--- config.mk ---
export PLATFORM = ihp-sg13g2
export DESIGN_NAME = ds1302_rtc_ctrl
export DESIGN_NICKNAME = d
export VERILOG_FILES = /design/src/rtl/ds1302_rtc_ctrl.sv
export SDC_FILE = /design/constraint.sdc
export NUM_CORES = 1
export LEC_CHECK = 0
export ABC_AREA = 1
export BUFFER_PORTS_ARGS = -buffer_cell sg13g2_buf_2
export CORE_ASPECT_RATIO = 0.9
export CORE_UTILIZATION = 57
export DETAILED_ROUTE_END_ITERATION = 10
export PLACE_DENSITY_LB_ADDON = 0.1
export SYNTH_ARGS = -nofsm -noshare
export SYNTH_HDL_FRONTEND = slang
export SYNTH_SLANG_ARGS = --single-unit
--- constraint.sdc ---
create_clock -name sclk -period 2 [get_ports sclk]
set_input_delay 0.2 -clock sclk [delete_from_list [all_inputs] [get_ports sclk]]
set_output_delay 0.2 -clock sclk [all_outputs]
set_load 0.02 [all_outputs]
--- src/rtl/ds1302_rtc_ctrl.sv ---
// Sequencer for a DS1302 single-byte read/write engine: clears write-protect,
// polls the seven timekeeping registers into a coherent snapshot, and performs host time sets.
module ds1302_rtc_ctrl #(
  parameter int unsigned sys_clk_freq   = 50_000_000,
  parameter int unsigned poll_ms        = 100,
  parameter int unsigned timeout_cycles = 20_000
) (
  input  logic       sclk,
  input  logic       rst,
  input  logic       set_trigger,
  input  logic [7:0] set_sec,
  input  logic [7:0] set_min,
  input  logic [7:0] set_hour,
  input  logic [7:0] set_date,
  input  logic [7:0] set_month,
  input  logic [7:0] set_week,
  input  logic [7:0] set_year,
  output logic [7:0] sec,
  output logic [7:0] min,
  output logic [7:0] hour,
  output logic [7:0] date,
  output logic [7:0] month,
  output logic [7:0] week,
  output logic [7:0] year,
  output logic       time_valid,
  output logic       set_done,
  output logic       err,
  output logic       busy,
  output logic [7:0] rw_addr,
  output logic [7:0] rw_wdata,
  output logic       rw_write_trigger,
  output logic       rw_read_trigger,
  input  logic [7:0] rw_read_byte,
  input  logic       rw_write_done,
  input  logic       rw_read_done
);

  localparam int unsigned poll_cycles = sys_clk_freq / 1000 * poll_ms;
  localparam int unsigned poll_w      = (poll_cycles > 1) ? $clog2(poll_cycles) : 1;
  localparam int unsigned wd_w        = $clog2(timeout_cycles + 1);

  typedef enum logic [2:0] {
    INIT_ISSUE, INIT_WAIT, IDLE, RD_ISSUE, RD_WAIT, WR_ISSUE, WR_WAIT
  } state_t;

  state_t            state_q, state_d;
  logic [2:0]        idx_q, idx_d;
  logic [wd_w-1:0]   wd_cnt_q;
  logic [poll_w-1:0] poll_cnt_q;
  logic              poll_pend_q, set_pend_q;
  logic [55:0]       set_hold_q, set_act_q;
  logic [7:0]        shadow [7];

  logic       poll_tick, wd_expired, is_issue, is_wait;
  logic       start_wr, start_rd, rd_capture, publish, wr_finish, timeout;
  logic [7:0] issue_addr, issue_data, wr_byte;
  logic [2:0] wr_sel;

  assign poll_tick  = (poll_cnt_q == poll_w'(poll_cycles - 1));
  assign wd_expired = (wd_cnt_q == wd_w'(timeout_cycles));
  assign is_issue   = (state_q == INIT_ISSUE) || (state_q == RD_ISSUE) || (state_q == WR_ISSUE);
  assign is_wait    = (state_q == INIT_WAIT) || (state_q == RD_WAIT) || (state_q == WR_WAIT);
  assign busy       = (state_q != IDLE);

  // NOTE: every signal driven here gets a default first, so no path leaves one unassigned and no latch is inferred.
  always_comb begin
    state_d    = state_q;
    idx_d      = idx_q;
    start_wr   = 1'b0;
    start_rd   = 1'b0;
    rd_capture = 1'b0;
    publish    = 1'b0;
    wr_finish  = 1'b0;
    timeout    = 1'b0;
    case (state_q)
      INIT_ISSUE: state_d = INIT_WAIT;
      INIT_WAIT: begin
        if (rw_write_done) begin
          state_d = IDLE;
        end else if (wd_expired) begin
          timeout = 1'b1;
          state_d = INIT_ISSUE;
        end
      end
      IDLE: begin
        if (set_pend_q) begin
          start_wr = 1'b1;
          idx_d    = 3'd0;
          state_d  = WR_ISSUE;
        end else if (poll_pend_q) begin
          start_rd = 1'b1;
          idx_d    = 3'd0;
          state_d  = RD_ISSUE;
        end
      end
      RD_ISSUE: state_d = RD_WAIT;
      RD_WAIT: begin
        if (rw_read_done) begin
          rd_capture = 1'b1;
          if (idx_q == 3'd6) begin
            publish = 1'b1;
            state_d = IDLE;
          end else begin
            idx_d   = idx_q + 3'd1;
            state_d = RD_ISSUE;
          end
        end else if (wd_expired) begin
          timeout = 1'b1;
          state_d = IDLE;
        end
      end
      WR_ISSUE: state_d = WR_WAIT;
      WR_WAIT: begin
        if (rw_write_done) begin
          if (idx_q == 3'd7) begin
            wr_finish = 1'b1;
            state_d   = IDLE;
          end else begin
            idx_d   = idx_q + 3'd1;
            state_d = WR_ISSUE;
          end
        end else if (wd_expired) begin
          timeout = 1'b1;
          state_d = IDLE;
        end
      end
      default: state_d = INIT_ISSUE;
    endcase
  end

  // Write step 0 clears write-protect; steps 1..7 walk 0x80..0x8C with CH forced low on sec.
  always_comb begin
    issue_addr = 8'h8E;
    issue_data = 8'h00;
    wr_sel     = idx_q - 3'd1;
    wr_byte    = set_act_q[{wr_sel, 3'b000} +: 8];
    case (state_q)
      RD_ISSUE: issue_addr = 8'h80 + {4'd0, idx_q, 1'b0};
      WR_ISSUE: begin
        if (idx_q != 3'd0) begin
          issue_addr = 8'h80 + {4'd0, wr_sel, 1'b0};
          issue_data = (wr_sel == 3'd0) ? {1'b0, wr_byte[6:0]} : wr_byte;
        end
      end
      default: ;
    endcase
  end

  // NOTE: sequential state uses non-blocking assignments so every register samples pre-edge values.
  always_ff @(posedge sclk) begin
    if (rst) begin
      state_q          <= INIT_ISSUE;
      idx_q            <= '0;
      wd_cnt_q         <= '0;
      poll_cnt_q       <= '0;
      poll_pend_q      <= 1'b0;
      set_pend_q       <= 1'b0;
      set_hold_q       <= '0;
      set_act_q        <= '0;
      rw_addr          <= 8'h8E;
      rw_wdata         <= 8'h00;
      rw_write_trigger <= 1'b0;
      rw_read_trigger  <= 1'b0;
      sec              <= 8'h00;
      min              <= 8'h00;
      hour             <= 8'h00;
      date             <= 8'h00;
      month            <= 8'h00;
      week             <= 8'h00;
      year             <= 8'h00;
      time_valid       <= 1'b0;
      set_done         <= 1'b0;
      err              <= 1'b0;
    end else begin
      state_q    <= state_d;
      idx_q      <= idx_d;
      poll_cnt_q <= poll_tick ? '0 : poll_cnt_q + poll_w'(1);

      // Pend flags drop when their sequence starts; a new request or a timeout re-arms them.
      if (poll_tick)                           poll_pend_q <= 1'b1;
      else if (start_rd)                       poll_pend_q <= 1'b0;
      else if (timeout && state_q == RD_WAIT)  poll_pend_q <= 1'b1;

      if (set_trigger)                         set_pend_q <= 1'b1;
      else if (start_wr)                       set_pend_q <= 1'b0;
      else if (timeout && state_q == WR_WAIT)  set_pend_q <= 1'b1;

      if (set_trigger)
        set_hold_q <= {set_year, set_week, set_month, set_date, set_hour, set_min, set_sec};
      if (start_wr)
        set_act_q <= set_hold_q;

      rw_write_trigger <= (state_q == INIT_ISSUE) || (state_q == WR_ISSUE);
      rw_read_trigger  <= (state_q == RD_ISSUE);
      if (is_issue) begin
        rw_addr  <= issue_addr;
        rw_wdata <= issue_data;
        wd_cnt_q <= '0;
      end else if (is_wait && !wd_expired) begin
        wd_cnt_q <= wd_cnt_q + wd_w'(1);
      end

      if (publish) begin
        sec   <= shadow[0];
        min   <= shadow[1];
        hour  <= shadow[2];
        date  <= shadow[3];
        month <= shadow[4];
        week  <= shadow[5];
        year  <= rw_read_byte;
      end
      time_valid <= publish;
      set_done   <= wr_finish;
      err        <= timeout;
    end
  end

  // NOTE: the shadow is not reset; each entry is rewritten before a complete sequence can publish it.
  always_ff @(posedge sclk) begin
    if (rd_capture)
      shadow[idx_q] <= rw_read_byte;
  end

endmodule

==> flow_metrics.py, run 1 <==
metrics = {
    "outcome": {
        "status": "completed",
    },
    "drt": {
        "wirelength_mm": 39.8,
        "wl_metal3_mm": 17.3,
        "first_pass_iters": 5,
        "vias": 9629,
        "viasPerCell": 5.36,
        "drt-initial-drc-count": 420,
        "wl_metal2_mm": 21.5,
        "dr_wl_metal4_um": 911,
        "drc": 0,
        "postRouteAntennaNets": 0,
        "post_drt_wl_per_cell_um": 22.2,
    },
    "logic_synthesis": {
        "ys_seq_area_frac": 0.622,
        "netlist_instances": 1289,
        "synth_top_area_cell": "dfrbpq_1",
        "synthDistinctLibCells": 27,
        "synth-compound-area-share": 0.189,
        "synth_area_leaders": "dfrbpq_1 62%, o21ai_1 9.3%, a21oi_1 8.1%",
        "synth_top_area_frac": 0.622,
        "ys_ff_latch": 276,
        "syn_area_mm2": 0.0217,
        "synth_common_cells": "276 x dfrbpq_1, 223 x o21ai_1, 195 x a21oi_1, 179 x inv_1, 125 x nand2_1",
        "synthMuxAreaShare": 0,
        "syn_avg_cell_area_um2": 16.9,
        "synth-main-ff-cell": "dfrbpq_1",
        "synth_comb_area_leader": "compound AO/OA/AOI/OAI gates",
        "yosysWarnings": 1,
        "yosysMostFrequentCell": "dfrbpq_1",
        "synthXorXnorAreaFrac": 0.00601,
        "yosys.area_share.simple": 0.108,
    },
    "setup_path": {
        "r2r_cells": 10,
        "cp-start-kind": "flip-flop",
        "crit_path_start": "state_q[2]",
        "path_cells": "inv_1 -> nor2_1 -> inv_1 -> nor2_1 -> inv_1 -> nor2_1 -> buf_1 -> nand3_1 -> buf_1 -> o21ai_1",
        "slowest_stage": "nand3_1",
        "critPathKind": "reg2reg",
        "critical_path.top_delay_family": "buffers and inverters",
        "max_stage_delay_ps": 320,
        "cp.required_ps": 2160,
        "crit_fanout": 8,
        "crit_arrival_ps": 1860,
        "r2r-start": "state_q[2]",
        "cp-end-kind": "flip-flop",
        "worst-path-stages": 10,
        "cp_num_buf_inv": 5,
    },
    "worst_hold_path": {
        "hold_class": "in2reg",
        "hold_start": "set_trigger",
        "min_path_cells": 2,
    },
    "clocking": {
        "cts-resized-gates": 0,
        "clk_latency_ps": 300,
        "cts.sinks": 276,
        "tritoncts": "done",
        "h-tree-depth": 3,
        "clockRootBuffer": "buf_8",
        "path_clk_slew_ps": 30,
        "numCtsBuffers": 44,
        "max-clock-path-buffers": 3,
    },
    "sta": {
        "slew_viol_final": 0,
        "drv_fanout": 0,
        "max_freq_ghz": 0.590,
        "fin_tns_setup_ps": 0,
        "hold_violations": 0,
        "fin_crit_ps": 1690,
        "fin_skew_ps": 7.68,
        "hold_ws_ps": 57.3,
        "slew_headroom": 0.774,
        "rsz0062_at_grt": "no",
        "period_share": 0.847,
        "setup_ws_ps": 306,
        "tightest_slew_ps": 567,
        "setup_viol": 0,
    },
    "floorplan": {
        "start_util": 0.583,
        "boundaryPins": 147,
        "die_w_um": 241,
        "core_mm2": 0.0373,
        "taps": 0,
        "die_area_mm2": 0.0530,
        "rows": 48,
        "die_h_um": 220,
    },
    "global_route": {
        "grt_max_degree": 9,
        "grt_pass1_wl_mm": 62.6,
        "antenna_found_initial": 0,
        "grt_util_all_layers": 0.0986,
        "grt_overflow": 0,
        "first_global_vias": 9882,
    },
    "placement": {
        "gp_congestion": 0.521,
        "place_area_mm2": 0.0253,
        "port_buffers": 140,
        "dp_hpwl_mm": 30.9,
        "pre_cts_ws_ps": 246,
    },
    "power_and_ir_drop": {
        "leakage_nw": 774,
        "ir_worst_vdd_uv": 6270,
        "power_density_mw_per_mm2": 480,
    },
    "layout": {
        "nets": 1861,
        "multi_input_area_mm2": 0.00658,
        "fin_area_mm2": 0.0274,
        "ff_latch_area_mm2": 0.0135,
        "final_core_util": 0.735,
        "n_antenna_cell": 0,
        "drive_above_1_share": 0.119,
        "fillerInstances": 1703,
        "area_delta_synth_final_pct": 26.1,
    },
    "flow_run": {
        "cap_violations": 0,
    },
}
area by class of cell:
class                      instances  share of cell area
multi-input combinational        744               0.240
clock inverter                     1            0.000397
sequential                       276               0.493
tie                              281              0.0744
timing repair buffer             265              0.0820
inverter                         180              0.0358
clock buffer                      49              0.0740
cell usage in the layout (no fill, tap or decap), drive strengths merged:
cell	netlist	routed
nand3b	3	3
a21oi	195	195
nand2	127	127
and3	2	2
a22oi	26	26
buf	87	314
nor4	6	6
a21o	1	1
a221oi	1	1
xnor2	8	8
nand2b	3	3
and2	3	3
dfrbpq	276	276
inv	180	181
nand4	11	11
tiehi	1	277
o21ai	223	223
nor2	75	75
tielo	1	4
nand3	19	19
nor2b	1	1
xor2	1	1
nor3	39	39
path summary, 6_finish.rpt:
| kind | end | slack [ps] |
|---|---|---|
| worst max-delay path | shadow[0][3] | 310 |
| worst min-delay path | set_hold_q[47] | 60 |
| worst max register to register | shadow[0][3] | 310 |
| worst min register to register | poll_cnt_q[0] | 280 |
layer usage:
metal,up-vias,global-route usage,part of all wire
Metal1,5224,-,-
Metal5,-,0,0.00020
Metal2,4272,0.246,0.54
Metal3,131,0.156,0.44
Metal4,2,0.00199,0.023
flip-flops by register name, summed over array words and instances, names as in the netlist, 3 cells and up:
name	cells
set_act_q	55
set_hold_q	55
shadow	48
poll_cnt_q	23
wd_cnt_q	15
date	8
hour	8
min	8
month	8
rw_wdata	8
sec	8
week	8
year	8
idx_q	3
rw_addr	3
state_q	3
worst reg2reg max path, stage by stage, from the launching register on:
cell,delay (ps)
dfrbpq_1,220
inv_1,70
nor2_1,90
inv_1,110
nor2_1,100
inv_1,70
nor2_1,90
buf_1,160
nand3_1,320
buf_1,210
o21ai_1,100
metrics by stage:
stage / total power [mW] / cells
2_1_floorplan: 8.18 / 1568
3_3_place_gp: 8.37 / 1745
3_5_place_dp: 8.38 / 1745
4_1_cts: 13.2 / 1795
5_1_grt: 13.5 / 1796
6_report: 13.2 / 1796
power by group:
part / total [mW] / internal, mW / switching [mW]
logic: 0.528 / 0.160 / 0.368
registers: 7.81 / 7.74 / 0.0696
clock network: 4.82 / 3.23 / 1.59
total: 13.2 / 11.1 / 2.03
logic make-up (layout without fill, tap and decap cells):
| group | Yosys count | after routing |
|---|---|---|
| buffers and inverters | 267 | 495 |
| other | 2 | 281 |
| XOR/XNOR | 9 | 9 |
| flip-flops | 276 | 276 |
| AO/OA/AOI/OAI | 446 | 446 |
| AND/OR/NAND/NOR | 289 | 289 |
what timing repair did:
item	4_1_cts	5_1_grt
endpoints found under the setup margin	0	1
setup buffers	0	1
hold buffers	0	0
No activity file was read; power rests on OpenSTA's default activity.
==> run 2, diff against run 1 <==
- CORE_UTILIZATION: 57 -> 52
- clock period: 2 -> 1.4 ns (I/O delays scaled with it)
==> run 2 against run 1 <==
- the flow now finishes with violations (negative setup slack)
- sequential share of layout area decreased by 1.1 points
- critical path type unchanged
- clock power increased by 44%
- largest power group unchanged
- largest cell class unchanged
- register-to-register slack got worse by 310 ps
- wire length is 1.7% higher
- total power rose by 43%
- first-iteration DRC count rose by 26%
- sequential power rose by 42%
- global-route usage fell by 0.56 points
- sequential cell count is the same
==> flow_metrics.py, run 2 (synthesized netlist as in run 1, its figures left out) <==
metrics = {
    "outcome": {
        "status": "complete, but fails checks",
        "violations": "negative setup slack",
    },
    "placement": {
        "gp_congestion": 0.509,
        "dp_hpwl_mm": 31.5,
        "port_buffers": 140,
        "placed_cells": 1785,
    },
    "floorplan": {
        "die_w_um": 250,
        "start_util": 0.535,
        "boundaryPins": 147,
        "rows": 50,
        "die_area_mm2": 0.0573,
        "die_h_um": 229,
        "taps": 0,
        "core_mm2": 0.0406,
    },
    "sta": {
        "slew_viol_final": 0,
        "max_freq_ghz": 0.712,
        "hold_ws_ps": 44.2,
        "hold_violations": 0,
        "tightest_slew_ps": 339,
        "rsz0062_at_grt": "yes",
        "fin_skew_ps": 10.8,
        "drv_fanout": 0,
        "fin_crit_ps": 1400,
        "setup_ws_ps": -4.33,
        "period_share": 1.00,
        "setup_viol": 1,
        "slew_headroom": 0.865,
    },
    "drt": {
        "viasPerCell": 5.24,
        "post_drt_wl_per_cell_um": 21.9,
        "vias": 9680,
        "drc": 0,
        "postRouteAntennaNets": 0,
        "drt-initial-drc-count": 531,
        "first_pass_iters": 5,
        "wirelength_mm": 40.5,
    },
    "power_and_ir_drop": {
        "seq_power_share": 0.591,
        "leakage_nw": 942,
        "p_int_mw": 15.9,
        "power_density_mw_per_mm2": 672,
        "p_sw_frac": 0.155,
        "p_switching_mw": 2.93,
        "p_total_mw": 18.9,
        "ir_worst_vdd_uv": 12800,
        "pwr-share-comb": 0.042,
        "clockPowerShare": 0.367,
    },
    "setup_path": {
        "slowest_stage": "dfrbpq_1",
        "cp-end-kind": "flip-flop",
        "critical_path.most_common_cell": "nor3_2",
        "crit_arrival_ps": 1590,
        "critPathKind": "reg2reg",
        "r2r_cells": 11,
        "worst-path-stages": 11,
        "crit_fanout": 8,
        "r2r-start": "poll_cnt_q[2]",
        "critical_path.top_delay_family": "simple AND/OR/NAND/NOR gates",
        "cp-start-kind": "flip-flop",
        "rrSetupSlack_ps": -4,
        "cp-endpoint": "poll_cnt_q[17]",
        "crit_path_start": "poll_cnt_q[2]",
        "reg2reg_to": "poll_cnt_q[17]",
        "max_stage_delay_ps": 180,
        "cp_num_buf_inv": 3,
        "path_cells": "inv_1 -> nor3_2 -> nand4_1 -> nor3_2 -> nand4_1 -> nor3_2 -> buf_8 -> nand2_2 -> buf_1 -> nand2_2 -> nor2_1",
        "cp.required_ps": 1580,
    },
    "clocking": {
        "cts.sinks": 276,
        "tritoncts": "done",
        "h-tree-depth": 3,
        "max-clock-path-buffers": 3,
        "path_clk_slew_ps": 20,
        "numCtsBuffers": 44,
        "clockRootBuffer": "buf_8",
        "clk_latency_ps": 300,
    },
    "layout": {
        "fin_cells": 1848,
        "final_cell_mix": "277 x tiehi, 273 x dfrbpq_1, 223 x o21ai_1, 194 x a21oi_1, 179 x inv_1",
        "drive_above_1_share": 0.137,
        "n_antenna_cell": 0,
        "nets": 1913,
        "mostFrequentLayoutCell": "tiehi",
        "area_delta_synth_final_pct": 29.2,
        "top_regs": "set_act_q (55), set_hold_q (55), shadow (48)",
        "final_core_util": 0.690,
    },
    "global_route": {
        "grt_util_all_layers": 0.0930,
        "grt_overflow": 0,
        "grt_max_degree": 9,
        "grt_pass1_wl_mm": 63.6,
        "first_global_vias": 10100,
        "antenna_found_initial": 0,
    },
    "flow_run": {
        "cap_violations": 0,
    },
    "worst_hold_path": {
        "hold_start": "set_month[7]",
        "min_path_cells": 3,
        "hold_class": "in2reg",
    },
}
run 2: layout make-up:
type | instances | area (µm²)
clock buffers | 49 | 2030
clock inverters | 1 | 10.9
fillers | 1967 | 12600
inverters | 180 | 985
multi-input cells | 744 | 6670
flip-flops and latches | 276 | 13500
tie cells | 281 | 2040
repair buffers | 317 | 2800
run 2: tightest hold or removal path, cell delays in order:
cell and delay, ps:
buf_2 60, o21ai_1 80, a21oi_1 30
run 2: worst min path at each step:
stage | slack [ps] | to
after floorplan | 210 | set_hold_q[47]
after global placement | 280 | sec[4]
after detailed placement | 280 | min[5]
after CTS | 6 | time_valid
after global routing | 8 | set_hold_q[37]
final | 40 | set_hold_q[39]
run 2: metal layers:
metal,wire [µm],part of all wire,global-route usage,up-vias
Metal1,-,-,-,5331
Metal2,22200,0.55,0.233,4217
Metal3,17300,0.43,0.147,132
Metal4,939,0.023,0.000685,0
Metal5,0,0,0,-
run 2: repair_timing:
action,4_1_cts,5_1_grt
resized for setup,0,32
hold endpoints to repair,1,1
endpoints found under the setup margin,0,105
setup buffers,0,10
hold buffers,2,1
run 2: metrics by stage:
stage          setup WS, ps  area, µm²  setup TNS, ps
6_report              -4.33      28100          -4.33
5_1_grt                -125      28100           -939
4_1_cts                30.8      27800              0
3_5_place_dp           41.7      25800              0
3_3_place_gp           70.2      25800              0
2_1_floorplan         -64.4      23800           -285
run 2: power by group through the flow:
stage / sequential, mW / clock [mW] / combinational, mW
5_1_grt: 11.2 / 7.27 / 0.910
3_5_place_dp: 11.2 / 0 / 0.763
2_1_floorplan: 11.2 / 0 / 0.475
4_1_cts: 11.1 / 7.00 / 0.774
3_3_place_gp: 11.2 / 0 / 0.743
6_report: 11.1 / 6.92 / 0.793
==> run 3, diff against run 2 <==
- CELL_PAD_IN_SITES_DETAIL_PLACEMENT: unset -> 1
- CELL_PAD_IN_SITES_GLOBAL_PLACEMENT: unset -> 2
- CORE_ASPECT_RATIO: 0.9 -> 1.75
- CORE_UTILIZATION: 52 -> 35
==> run 3 against run 2 <==
- the flow now finishes without violations
- die area rose by 42%
- hold slack improved by 0.81 ps
- fmax rose by 1.8%
- register-to-register slack improved by 20 ps
- final cell count rose by 0.43%
- global-route usage fell by 1.8 points
- sequential share of layout area fell by 0.74 points
- setup slack improved by 25 ps
- first-iteration DRC count fell by 22%
- critical path depth fell by 1
- critical path type unchanged
==> flow_metrics.py, run 3 (synthesized netlist as in run 1, its figures left out) <==
metrics = {
    "layout": {
        "multi_input_area_mm2": 0.00671,
        "mostFrequentLayoutCell": "tiehi",
        "drive_above_1_share": 0.161,
        "n_antenna_cell": 0,
        "ff_latch_area_mm2": 0.0135,
        "top_regs": "set_act_q (55), set_hold_q (55), shadow (48)",
        "fillerInstances": 4187,
        "nets": 1921,
        "area_delta_synth_final_pct": 31.2,
        "final_cell_mix": "277 x tiehi, 272 x dfrbpq_1, 223 x o21ai_1, 193 x a21oi_1, 177 x buf_2",
        "final_core_util": 0.467,
    },
    "setup_path": {
        "r2r-start": "poll_cnt_q[0]",
        "cp.required_ps": 1540,
        "crit_arrival_ps": 1520,
        "cp-endpoint": "poll_cnt_q[19]",
        "crit_fanout": 8,
        "critPathKind": "reg2reg",
        "cp-start-kind": "flip-flop",
        "cp-end-kind": "flip-flop",
        "rrSetupSlack_ps": 20,
        "r2r_cells": 10,
        "crit_path_start": "poll_cnt_q[0]",
        "reg2reg_to": "poll_cnt_q[19]",
    },
    "drt": {
        "post_drt_wl_per_cell_um": 24.6,
        "drc": 0,
        "viasPerCell": 5.23,
        "wirelength_mm": 45.6,
        "postRouteAntennaNets": 0,
        "drt-initial-drc-count": 414,
        "first_pass_iters": 5,
        "vias": 9715,
    },
    "outcome": {
        "status": "completed",
    },
    "global_route": {
        "grt_overflow": 0,
        "grt_max_degree": 9,
        "first_global_vias": 10500,
        "grt_util_all_layers": 0.0747,
        "grt_pass1_wl_mm": 70.9,
        "antenna_found_initial": 0,
    },
    "sta": {
        "drv_fanout": 0,
        "max_freq_ghz": 0.725,
        "hold_ws_ps": 45.0,
        "setup_viol": 0,
        "slew_viol_final": 0,
        "hold_violations": 0,
        "setup_ws_ps": 20.4,
        "tightest_slew_ps": 341,
        "slew_headroom": 0.864,
        "fin_crit_ps": 1380,
        "fin_skew_ps": 11.1,
        "period_share": 0.985,
        "rsz0062_at_grt": "yes",
    },
    "floorplan": {
        "taps": 0,
        "core_mm2": 0.0610,
        "die_h_um": 365,
        "boundaryPins": 147,
        "die_area_mm2": 0.0814,
        "rows": 86,
        "start_util": 0.356,
        "die_w_um": 223,
    },
    "power_and_ir_drop": {
        "ir_worst_vdd_uv": 10300,
        "leakage_nw": 2030,
        "power_density_mw_per_mm2": 687,
    },
    "clocking": {
        "clockRootBuffer": "buf_16",
        "h-tree-depth": 3,
        "path_clk_slew_ps": 20,
        "max-clock-path-buffers": 3,
        "cts.sinks": 276,
        "tritoncts": "done",
        "clk_latency_ps": 270,
        "numCtsBuffers": 44,
    },
    "flow_run": {
        "cap_violations": 0,
    },
    "worst_hold_path": {
        "hold_class": "in2reg",
    },
    "placement": {
        "gp_congestion": 0.507,
        "pre_cts_ws_ps": 0.350,
        "dp_hpwl_mm": 36.0,
        "port_buffers": 140,
    },
}
[run 3: cell types whose count changed in the layout (fill, tap and decap cells not counted), sizes merged]
cell	change
buf	+10
dlygate4sd3	-2
[run 3: metrics by stage]
step / power, mW / setup TNS, ps / std cells / area (µm²)
3_5_place_dp: 12.1 / 0 / 1787 / 26000
4_1_cts: 19.7 / -1.99 / 1839 / 28200
6_report: 19.6 / 0 / 1856 / 28500
3_3_place_gp: 12.0 / 0 / 1786 / 25900
5_1_grt: 20.1 / -986 / 1856 / 28500
2_1_floorplan: 11.7 / -285 / 1568 / 23800
[run 3: how the worst min path moves through the flow]
stage | from | endpoint | slack, ps | depth (start not counted)
floorplan | set_trigger | set_hold_q[47] | 210 | 1
global placement | year[0] | year[0] | 270 | 2
detailed placement | hour[4] | hour[4] | 280 | 2
CTS | set_week[7] | set_hold_q[47] | 4 | 3
global route | set_week[7] | set_hold_q[47] | 20 | 3
finish | set_week[7] | set_hold_q[47] | 40 | 3
[run 3: report_power, final]
| group | internal, mW | switching, mW |
|---|---|---|
| clock | 5.09 | 2.46 |
| combinational | 0.288 | 0.552 |
| sequential | 11.1 | 0.105 |
[run 3: layout make-up]
type                    instances  share of cell area
clock inverters                 1            0.000382
flip-flops and latches        276               0.475
multi-input cells             744               0.235
clock buffers                  49              0.0780
tie cells                     281              0.0716
inverters                     180              0.0350
repair buffers                325               0.105
[run 3: worst max-delay path, cell delays in order (launching register included)]
cell and delay, ps:
dfrbpq_2 180, nand2_2 70, nor3_2 90, nand4_1 150
nor3_2 120, nand4_1 170, nor3_2 120, buf_8 120
nand3_1 80, nor2b_1 90, nor2_1 60
[run 3: what timing repair did]
item / CTS / global route
setup buffers: 1 / 18
pin swaps: 0 / 16
hold buffers: 1 / 0
endpoints found under the hold margin: 1 / 0
endpoints found under the setup margin: 6 / 119
resized for setup: 2 / 41
[run 3: per-layer routing]
metal   share of wire  up-vias  wire length, µm  track usage
Metal5              0        -                0            0
Metal4          0.015        0              678            0
Metal3           0.40       93            18100        0.106
Metal2           0.59     4250            26900        0.204
Metal1              -     5372                -            -
